**src/rtl/led_row_scan.sv**
```systemverilog
// Row scanner for a multiplexed LED matrix: cycles IDLE -> BLANK -> DRIVE per row,
// with a registered row index, decoded row drive and load / frame-start pulses.
module led_row_scan #(
    parameter int ROWS       = 8,
    parameter int DWELL_CYC  = 1000,
    parameter int BLANK_CYC  = 16,
    parameter int ACTIVE_LOW = 0,
    localparam int ROW_W     = $clog2(ROWS)
) (
    input  logic             clk_i,
    input  logic             rst_i,
    input  logic             scan_en_i,
    output logic [ROW_W-1:0] row_sel_o,
    output logic [ROWS-1:0]  row_onehot_o,
    output logic             blank_o,
    output logic             row_load_o,
    output logic             frame_start_o
);

    localparam int CNT_MAX = (BLANK_CYC > DWELL_CYC) ? BLANK_CYC : DWELL_CYC;
    localparam int CNT_W   = $clog2(CNT_MAX + 1);

    localparam logic [CNT_W-1:0] BLANK_LAST = CNT_W'(BLANK_CYC - 1);
    localparam logic [CNT_W-1:0] DWELL_LAST = CNT_W'(DWELL_CYC - 1);
    localparam logic [ROW_W-1:0] ROW_LAST   = ROW_W'(ROWS - 1);
    localparam logic             POL        = (ACTIVE_LOW != 0);

    typedef enum logic [1:0] {
        IDLE  = 2'd0,
        BLANK = 2'd1,
        DRIVE = 2'd2
    } state_t;

    state_t             state_q, state_d;
    logic [ROW_W-1:0]   row_q, row_d;
    logic [CNT_W-1:0]   cnt_q, cnt_d;
    logic [ROWS-1:0]    onehot_q, onehot_d;
    logic               blank_q, blank_d;
    logic               load_q, load_d;
    logic               frame_q, frame_d;

    function automatic logic [ROWS-1:0] row_decode(input logic [ROW_W-1:0] r);
        logic [ROWS-1:0] one;
        one        = {{(ROWS-1){1'b0}}, 1'b1};
        row_decode = one << r;
    endfunction

    // Next-state logic; abort on scan_en_i=0 is checked ahead of any row-end transition.
    always_comb begin
        state_d = state_q;
        row_d   = row_q;
        cnt_d   = cnt_q;
        load_d  = 1'b0;
        case (state_q)
            IDLE: begin
                row_d = {ROW_W{1'b0}};
                cnt_d = {CNT_W{1'b0}};
                if (scan_en_i) begin
                    state_d = BLANK;
                    load_d  = 1'b1;
                end else begin
                    state_d = IDLE;
                end
            end
            BLANK: begin
                if (!scan_en_i) begin
                    state_d = IDLE;
                    row_d   = {ROW_W{1'b0}};
                    cnt_d   = {CNT_W{1'b0}};
                end else if (cnt_q == BLANK_LAST) begin
                    state_d = DRIVE;
                    cnt_d   = {CNT_W{1'b0}};
                end else begin
                    cnt_d = cnt_q + {{(CNT_W-1){1'b0}}, 1'b1};
                end
            end
            DRIVE: begin
                if (!scan_en_i) begin
                    state_d = IDLE;
                    row_d   = {ROW_W{1'b0}};
                    cnt_d   = {CNT_W{1'b0}};
                end else if (cnt_q == DWELL_LAST) begin
                    state_d = BLANK;
                    cnt_d   = {CNT_W{1'b0}};
                    load_d  = 1'b1;
                    if (row_q == ROW_LAST) begin
                        row_d = {ROW_W{1'b0}};
                    end else begin
                        row_d = row_q + {{(ROW_W-1){1'b0}}, 1'b1};
                    end
                end else begin
                    cnt_d = cnt_q + {{(CNT_W-1){1'b0}}, 1'b1};
                end
            end
            default: begin
                state_d = IDLE;
                row_d   = {ROW_W{1'b0}};
                cnt_d   = {CNT_W{1'b0}};
            end
        endcase
    end

    // Output decode from the next state so the registered outputs line up with state_q.
    always_comb begin
        onehot_d = {ROWS{POL}};
        if (state_d == DRIVE) begin
            onehot_d = row_decode(row_d) ^ {ROWS{POL}};
        end else begin
            onehot_d = {ROWS{POL}};
        end
        blank_d = (state_d != DRIVE);
        frame_d = load_d && (row_d == {ROW_W{1'b0}});
    end

    // State, counter and output registers with synchronous reset.
    always_ff @(posedge clk_i) begin
        if (rst_i) begin
            state_q  <= IDLE;
            row_q    <= {ROW_W{1'b0}};
            cnt_q    <= {CNT_W{1'b0}};
            onehot_q <= {ROWS{POL}};
            blank_q  <= 1'b1;
            load_q   <= 1'b0;
            frame_q  <= 1'b0;
        end else begin
            state_q  <= state_d;
            row_q    <= row_d;
            cnt_q    <= cnt_d;
            onehot_q <= onehot_d;
            blank_q  <= blank_d;
            load_q   <= load_d;
            frame_q  <= frame_d;
        end
    end

    assign row_sel_o     = row_q;
    assign row_onehot_o  = onehot_q;
    assign blank_o       = blank_q;
    assign row_load_o    = load_q;
    assign frame_start_o = frame_q;

endmodule

```
**config.mk**
```make
export PLATFORM = asap7
export DESIGN_NAME = led_row_scan
export DESIGN_NICKNAME = d
export VERILOG_FILES = /design/src/rtl/led_row_scan.sv
export SDC_FILE = /design/constraint.sdc
export NUM_CORES = 1
export LEC_CHECK = 0
export BUFFER_PORTS_ARGS = -buffer_cell BUFx2_ASAP7_75t_R
export CAP_MARGIN = 40
export CORE_AREA = 2.5 2.5 8.3 8.5
export CORNER = BC
export DETAILED_ROUTE_END_ITERATION = 8
export DIE_AREA = 0 0 10.8 11
export PLACE_DENSITY = 0.78
export SYNTH_ARGS = -nofsm -noshare
export SYNTH_HDL_FRONTEND = slang
export SYNTH_SLANG_ARGS = --single-unit
```
**constraint.sdc**
```tcl
# times in ps, capacitances in fF
create_clock -name clk_i -period 490 [get_ports clk_i]
set_input_delay 147 -clock clk_i [delete_from_list [all_inputs] [get_ports clk_i]]
set_output_delay 147 -clock clk_i [all_outputs]
set_load 2 [all_outputs]
```
==> results.toml, run 1 <==
[synth]
synth_largest_area_cell = "DFFHQNx1"
synth_common_cells = "26 x DFFHQNx1, 20 x INVx1, 11 x AND2x2, 11 x AND3x1"
syn-num-nets = 123
ys_seq_elements = 26
synth_top_area_share_pct = 47.02
ys_warn_count = 1
synth_cell_types = 25
yosysMostFrequentCell = "DFFHQNx1"
avgSynthCellArea_um2 = 0.1344
ys_seq_area_share_pct = 47.02
syn_inst = 120
synth_area_leaders = "DFFHQNx1 47%, AND2x2 6.0%, AND3x1 6.0%"
syn-cell-area_um2 = 16.13
synthArstFlopShare_pct = 0
ys.flop_type = "DFFHQNx1"

[power]
leakage_nw = 11.08
powerDensity_nw_per_um2 = 6525
totalPowerFinal_uw = 121.4
vdd_drop_max_v = 0.003879

[worst_setup_path]
reg2regPathDepth = 5
crit_fanout = 3
cp.arrival_ps = 121
crit_type = "reg -> out"
critPathCaptureType = "primary output"
startpoint_type = "register"
cp.required_ps = 343

[route]
vias = 1003
wl_m3_um = 121
postRouteAntennaNets = 0
drt-m2-wl_um = 106
wl_m4_um = 20
drtIter0Drc = 42
drt_drc_violations_left = 0
drt-total-wl_um = 257
drtPass1Iterations = 2
wl_per_cell_um = 1.428
vias_per_cell = 5.572

[clock_tree]
clock_latency_ps = 37
cts_resized = 0
cts_hold_buf = 0
cts_root_buf = "BUFx2"
cts_buffers = 3
clock_path_buffers = 2
tritoncts = "done"
path_clk_slew_ps = 32
cts_setup_buffers = 0
htreeDepth = 1
clkSinkCount = 26

[global_routing]
overflow = 0
grt_max_degree = 16
grt_pass1_wl_um = 419
grt_pass1_vias = 933
grt_usage_pct = 2.678

[timing]
setup_tns_ps = 0
drv_slew = 0
final.setup_skew_ps = 2.946
post-route-min-period_ps = 267.6
fmax_mhz = 3737
layout_worst_path_cycle_share_pct = 54.61
finalHoldViolCount = 0
slew_headroom_pct = 86.99
tightestPinTransition_ps = 41.62
rsz0062_at_grt = "no"
setup_violations = 0

[floorplanning]
start_util_pct = 49.68
rows = 21
die_width_um = 10.80
die_area_um2 = 118.8
pin_count = 17
die_h_um = 11
core_area_um2 = 32.46

[placement]
hpwl_um = 207.5
place_inst = 176
gp_congestion = 0.4490
numPortBuffers = 16

[outcome]
status = "finished, final reports clean"

[worst_hold_path]
hold_depth = 1
hold_path_class = "reg -> reg"

[layout]
final_nets = 142
drive_above_1_share_pct = 36.96
syn_to_final_growth_pct = 15.37
final_cell_count_no_fill = 180
antennaDiodeCount = 0

[run]
max-cap-violations = 0
-- cell usage in the layout (no fill, tap or decap), types with 2 or more instances in the layout --
cell      instances
INVx1            20
AND4x2            8
DFFHQNx1         26
AND3x1           11
XOR2x2            4
OR4x1             5
AND2x2           11
OAI21x1           4
OR2x2             4
AO21x1            2
BUFx2            19
OA21x2            2
OR3x1             3
NAND2x1           8
-- routing by layer --
layer	part of all wire [%]	up-vias	track usage (%)
M1	-	437	-
M2	41	509	5.989
M3	47	45	4.891
M4	7.8	12	1.043
M5	3.5	0	1.191
M6	0	0	0
M7	0	-	0
-- worst max-delay path, cell delays in order, from the launching register on --
cell,delay [ps]
DFFHQNx1,46
INVx1,18
BUFx2,19
-- where the power goes --
group	switching (mW)	internal [mW]
logic	0.00294	0.00272
registers	0.000854	0.0803
clock network	0.0249	0.00966
total	0.0287	0.0927
-- area by class of cell --
cell class	instances	area (µm²)
Fill cell	178	13.85
Sequential cell	26	7.582
Multi-Input combinational cell	72	7.465
Tap cell	42	1.225
Timing Repair Buffer	16	1.166
Inverter	20	0.8748
Clock buffer	3	0.2187
Clock inverter	1	0.07290
-- state kept, by name, indices dropped and copies added, names as in the netlist --
register       cells
row_load_o         1
blank_o            1
cnt_q             10
state_q            2
frame_start_o      1
row_onehot_o       8
row_sel_o          3
-- final timing paths --
check	startpoint	to	slack, ps
worst max-delay path	row_sel_o[0]$_SDFF_PP0_	row_sel_o[0]	222
worst min-delay path	cnt_q[0]$_SDFF_PP0_	cnt_q[0]$_SDFF_PP0_	51
worst max register to register	cnt_q[0]$_SDFF_PP0_	row_onehot_o[6]$_SDFF_PP0_	275
worst min register to register	cnt_q[0]$_SDFF_PP0_	cnt_q[0]$_SDFF_PP0_	51
-- cell families after synthesis --
| kind of cell | Yosys count | share of synthesized area, % |
|---|---|---|
| and+or+nand+nor | 54 | 32.10 |
| DFF | 26 | 47.02 |
| buffers and inverters | 22 | 6.691 |
| AOI/OAI and AO/OA | 13 | 9.132 |
| xor gates and xnor gates | 5 | 5.063 |
-- metrics by stage --
stage,instance area (µm²),setup slack (ps),util [%],hold slack [ps]
after floorplan,16.13,227.0,-,46.77
after global placement,18.31,205.6,56.42,48.48
after detailed placement,18.31,203.3,56.42,49.12
after CTS,18.60,221.8,57.32,50.36
after global routing,18.60,216.5,57.32,53.11
final,18.60,222.4,57.32,50.57
Power figures use the tool's default switching activity.
==> run 2: changes to the inputs <==
--- a/config.mk
+++ b/config.mk
@@ -11,7 +11,7 @@
 export CORNER = BC
 export DETAILED_ROUTE_END_ITERATION = 8
 export DIE_AREA = 0 0 10.8 11
-export PLACE_DENSITY = 0.78
+export PLACE_DENSITY = 0.81
 export SYNTH_ARGS = -nofsm -noshare
 export SYNTH_HDL_FRONTEND = slang
 export SYNTH_SLANG_ARGS = --single-unit
==> constraint.sdc (replaced) <==
# times in ps, capacitances in fF
create_clock -name clk_i -period 241 [get_ports clk_i]
set_input_delay 72.3 -clock clk_i [delete_from_list [all_inputs] [get_ports clk_i]]
set_output_delay 72.3 -clock clk_i [all_outputs]
set_load 2 [all_outputs]
==> results.toml, run 2 (synthesis results as in run 1) <==
[timing]
layout_worst_path_cycle_share_pct = 89.45
timing.hold.ws_ps = 50.92
setup_violations = 0
drv_slew = 0
rsz0062_at_grt = "no"
fmax_mhz = 4639
final.setup_skew_ps = 3.468
post-route-min-period_ps = 215.6
slew_headroom_pct = 86.81
tightestPinTransition_ps = 42.21
setup_tns_ps = 0
finalHoldViolCount = 0

[global_routing]
overflow = 0
grt_usage_pct = 2.984
grt_pass1_wl_um = 460
grt_pass1_vias = 1014
grt_max_degree = 15

[power]
vdd_drop_max_v = 0.007034
powerDensity_nw_per_um2 = 13450
leakage_nw = 11.28
totalPowerFinal_uw = 252.0

[layout]
largest-register = "cnt_q"
seq_area_um2 = 7.582
antennaDiodeCount = 0
nFillCells = 167
final_cell_mix = "26 x DFFHQNx1, 20 x INVx1, 19 x BUFx2, 11 x AND2x2, 11 x AND3x1"
drive_above_1_share_pct = 37.41
syn_to_final_growth_pct = 16.19
multiInputGateArea_um2 = 7.465
final_nets = 143
largest_reg_flops = 10
final_common_cell = "DFFHQNx1"

[run]
max-cap-violations = 0

[worst_setup_path]
critPathCaptureType = "register"
reg2regPathDepth = 5
cp.arrival_ps = 244
crit_fanout = 7
crit_type = "reg -> reg"
startpoint_type = "register"
cp.required_ps = 270

[clock_tree]
clock_latency_ps = 37
clock_path_buffers = 2
cts_resized = 0
htreeDepth = 1
cts_root_buf = "BUFx2"
cts_setup_buffers = 0
clkSinkCount = 26
cts_hold_buf = 0
path_clk_slew_ps = 31
cts_buffers = 3
tritoncts = "done"

[floorplanning]
pin_count = 17
die_width_um = 10.80
start_util_pct = 49.68
core_area_um2 = 32.46
rows = 21
die_area_um2 = 118.8
die_h_um = 11

[route]
wl_per_cell_um = 1.519
wl_m3_um = 139
drtIter0Drc = 24
wl_m4_um = 34
drtPass1Iterations = 2
drt_drc_violations_left = 0
vias = 1055
postRouteAntennaNets = 0
drt-total-wl_um = 275
drt-m2-wl_um = 92
vias_per_cell = 5.829

[worst_hold_path]
hold_depth = 1
hold_path_class = "reg -> reg"

[placement]
numPortBuffers = 16
hpwl_um = 218.5
gp_congestion = 0.4713

[outcome]
status = "finished, final reports clean"
## run 2: final timing paths
check | startpoint | end | slack (ps)
setup / recovery | cnt_q[0]$_SDFF_PP0_ | row_onehot_o[4]$_SDFF_PP0_ | 25
hold / removal | cnt_q[0]$_SDFF_PP0_ | cnt_q[0]$_SDFF_PP0_ | 51
setup reg to reg | cnt_q[0]$_SDFF_PP0_ | row_onehot_o[4]$_SDFF_PP0_ | 25
hold reg to reg | cnt_q[0]$_SDFF_PP0_ | cnt_q[0]$_SDFF_PP0_ | 51
## run 2: cell type report
class / instances / area share, %
Sequential cell: 26 / 40.47
Timing Repair Buffer: 17 / 6.693
Inverter: 20 / 4.669
Multi-Input combinational cell: 72 / 39.84
Tap cell: 42 / 6.537
Clock buffer: 4 / 1.790
## run 2: worst max-delay path: stages, from the launching register on
cell and delay [ps]:
DFFHQNx1 55, OR3x1 32, OR4x2 42, OR4x1 34, OAI21x1 13, AND4x2 28
## run 2: report_power, final
group / internal [mW] / total, mW / switching, mW
Clock: 0.0270 / 0.0753 / 0.0483
Combinational: 0.00553 / 0.0116 / 0.00609
Sequential: 0.163 / 0.165 / 0.00177
Total: 0.196 / 0.252 / 0.0561
## run 2: stage by stage
step / instances / util [%] / setup WS, ps / area [µm²]
floorplan: 120 / - / 36.99 / 16.13
global placement: 177 / 56.69 / 31.42 / 18.40
detailed placement: 177 / 56.69 / 27.23 / 18.40
CTS: 181 / 57.73 / 26.51 / 18.74
global route: 181 / 57.73 / 18.78 / 18.74
finish: 181 / 57.73 / 25.42 / 18.74
## run 2: layer usage
layer,vias to the layer above,part of all wire (%),GRT usage (%)
M6,0,0,0
M7,-,0,0
M4,14,12,1.913
M2,533,33,5.845
M5,0,2.9,0.9530
M3,69,51,5.879
M1,439,-,-
==> run 3: changes to the inputs <==
==> constraint.sdc (replaced) <==
# times in ps, capacitances in fF
create_clock -name clk_i -period 175 [get_ports clk_i]
set_input_delay 52.5 -clock clk_i [delete_from_list [all_inputs] [get_ports clk_i]]
set_output_delay 52.5 -clock clk_i [all_outputs]
set_load 2 [all_outputs]
==> results.toml, run 3 (synthesis results as in run 1) <==
[outcome]
status = "finished, violations left"
violations = "setup timing"

[global_routing]
grt_pass1_vias = 1136
overflow = 0
grt_pass1_wl_um = 498
grt_max_degree = 15
grt_usage_pct = 3.284

[floorplanning]
die_h_um = 11
pin_count = 17
die_width_um = 10.80
core_area_um2 = 32.46
rows = 21
start_util_pct = 49.68
die_area_um2 = 118.8

[layout]
final_cell_mix = "33 x BUFx3, 25 x DFFHQNx1, 20 x BUFx2, 18 x INVx1, 11 x AND3x1"
final_cell_count_no_fill = 214
largest-register = "cnt_q"
antennaDiodeCount = 0
final_common_cell = "BUFx3"
post-route-util_pct = 67.12
syn_to_final_growth_pct = 35.09
drive_above_1_share_pct = 52.33
largest_reg_flops = 10
final_area_um2 = 21.78
final_nets = 176

[clock_tree]
cts_buffers = 3
clock_latency_ps = 37
clkSinkCount = 26
cts_root_buf = "BUFx2"
clock_path_buffers = 2
htreeDepth = 1
tritoncts = "done"
path_clk_slew_ps = 32

[placement]
numPortBuffers = 16
place_inst = 200
hpwl_um = 241.3
gp_congestion = 0.4593
post-place-ws_ps = -23.87
dpl_cell_area_um2 = 20.44

[power]
totalPowerFinal_uw = 345.4
comb_power_share_pct = 6.7
p_sw_uw = 77.52
netSwitchingFraction_pct = 22.45
powerDensity_nw_per_um2 = 15860
p_seq_share_pct = 65.5
p_int_uw = 267.8
clkPwrFrac_pct = 27.8
leakage_nw = 16.17
vdd_drop_max_v = 0.009153

[route]
drt-total-wl_um = 316
drtPass1Iterations = 2
vias_per_cell = 5.537
drtIter0Drc = 23
wl_per_cell_um = 1.477
drt_drc_violations_left = 0
vias = 1185
postRouteAntennaNets = 0

[timing]
fin_ws_ps = -23.97
layout_worst_path_cycle_share_pct = 113.7
fmax_mhz = 5026
timing.hold.ws_ps = 41.95
setup_violations = 25
finalHoldViolCount = 0
rsz0062_at_grt = "yes"
slew_headroom_pct = 90.10
final.setup_skew_ps = 4.211
drv_slew = 0
post-route-min-period_ps = 199.0
tightestPinTransition_ps = 31.68
setup_tns_ps = -411.4

[worst_setup_path]
regToRegSetupSlack_ps = -24
reg2regPathDepth = 6
startpoint_type = "register"
cp.required_ps = 203
worst_r2r_endpoint = "row_onehot_o[0]$_SDFF_PP0_"
crit_fanout = 5
cp.arrival_ps = 227
critPathCapture = "row_onehot_o[0]$_SDFF_PP0_"
startpoint = "cnt_q[0]$_SDFF_PP0_"
r2r_start = "cnt_q[0]$_SDFF_PP0_"
crit_type = "reg -> reg"
critPathCaptureType = "register"

[worst_hold_path]
hold_depth = 4
hold_start = "rst_i"
hold_path_class = "in -> reg"

[run]
max-cap-violations = 0
run 3: changes by cell type in the layout (fill, tap and decap cells not counted), sizes merged:
cell	previous run	this run
BUF	21	53
OA21	2	3
run 3: what timing repair did:
item	in CTS	in global routing
pin swaps	14	13
hold buffers	0	0
cloned	1	0
setup buffers	7	5
setup endpoints to repair	22	27
endpoints found under the hold margin	0	0
gates resized for setup	2	3
run 3: worst min path at each step:
stage	end	slack, ps
global route	row_sel_o[1]$_SDFF_PP0_	41
global placement	row_onehot_o[7]$_SDFF_PP0_	56
CTS	row_sel_o[0]$_SDFF_PP0_	42
detailed placement	row_onehot_o[4]$_SDFF_PP0_	56
finish	row_sel_o[1]$_SDFF_PP0_	42
floorplan	cnt_q[6]$_SDFF_PP0_	48
run 3: layout make-up:
type,instances,area [µm²]
clock buffers,4,0.2916
fillers,169,10.67
inverters,20,0.9040
multi-input cells,73,7.713
flip-flops and latches,26,7.596
well taps,42,1.225
repair buffers,49,4.053
run 3: worst max-delay path, cell delays in order (launching register included):
cell	delay (ps)
DFFHQNx2	48
BUFx3	16
OR4x1	28
OR4x1	32
NOR3x1	14
OA21x2	23
AND4x2	26
run 3: layer usage:
| layer | vias up | global-route usage, % | routed length (µm) |
|---|---|---|---|
| M3 | 57 | 6.868 | 169 |
| M4 | 12 | 0.7652 | 20 |
| M5 | 0 | 1.532 | 10 |
| M1 | 508 | - | - |
| M2 | 608 | 6.695 | 115 |
| M7 | - | 0 | 0 |
| M6 | 0 | 0 | 0 |
run 3: power groups by stage:
stage	Clock, mW	Combinational (mW)	Sequential, mW
final	0.0959	0.0232	0.226
after global routing	0.103	0.0240	0.227
after CTS	0.0980	0.0231	0.226
after detailed placement	0	0.0220	0.235
after global placement	0	0.0216	0.235
after floorplan	0	0.0131	0.236
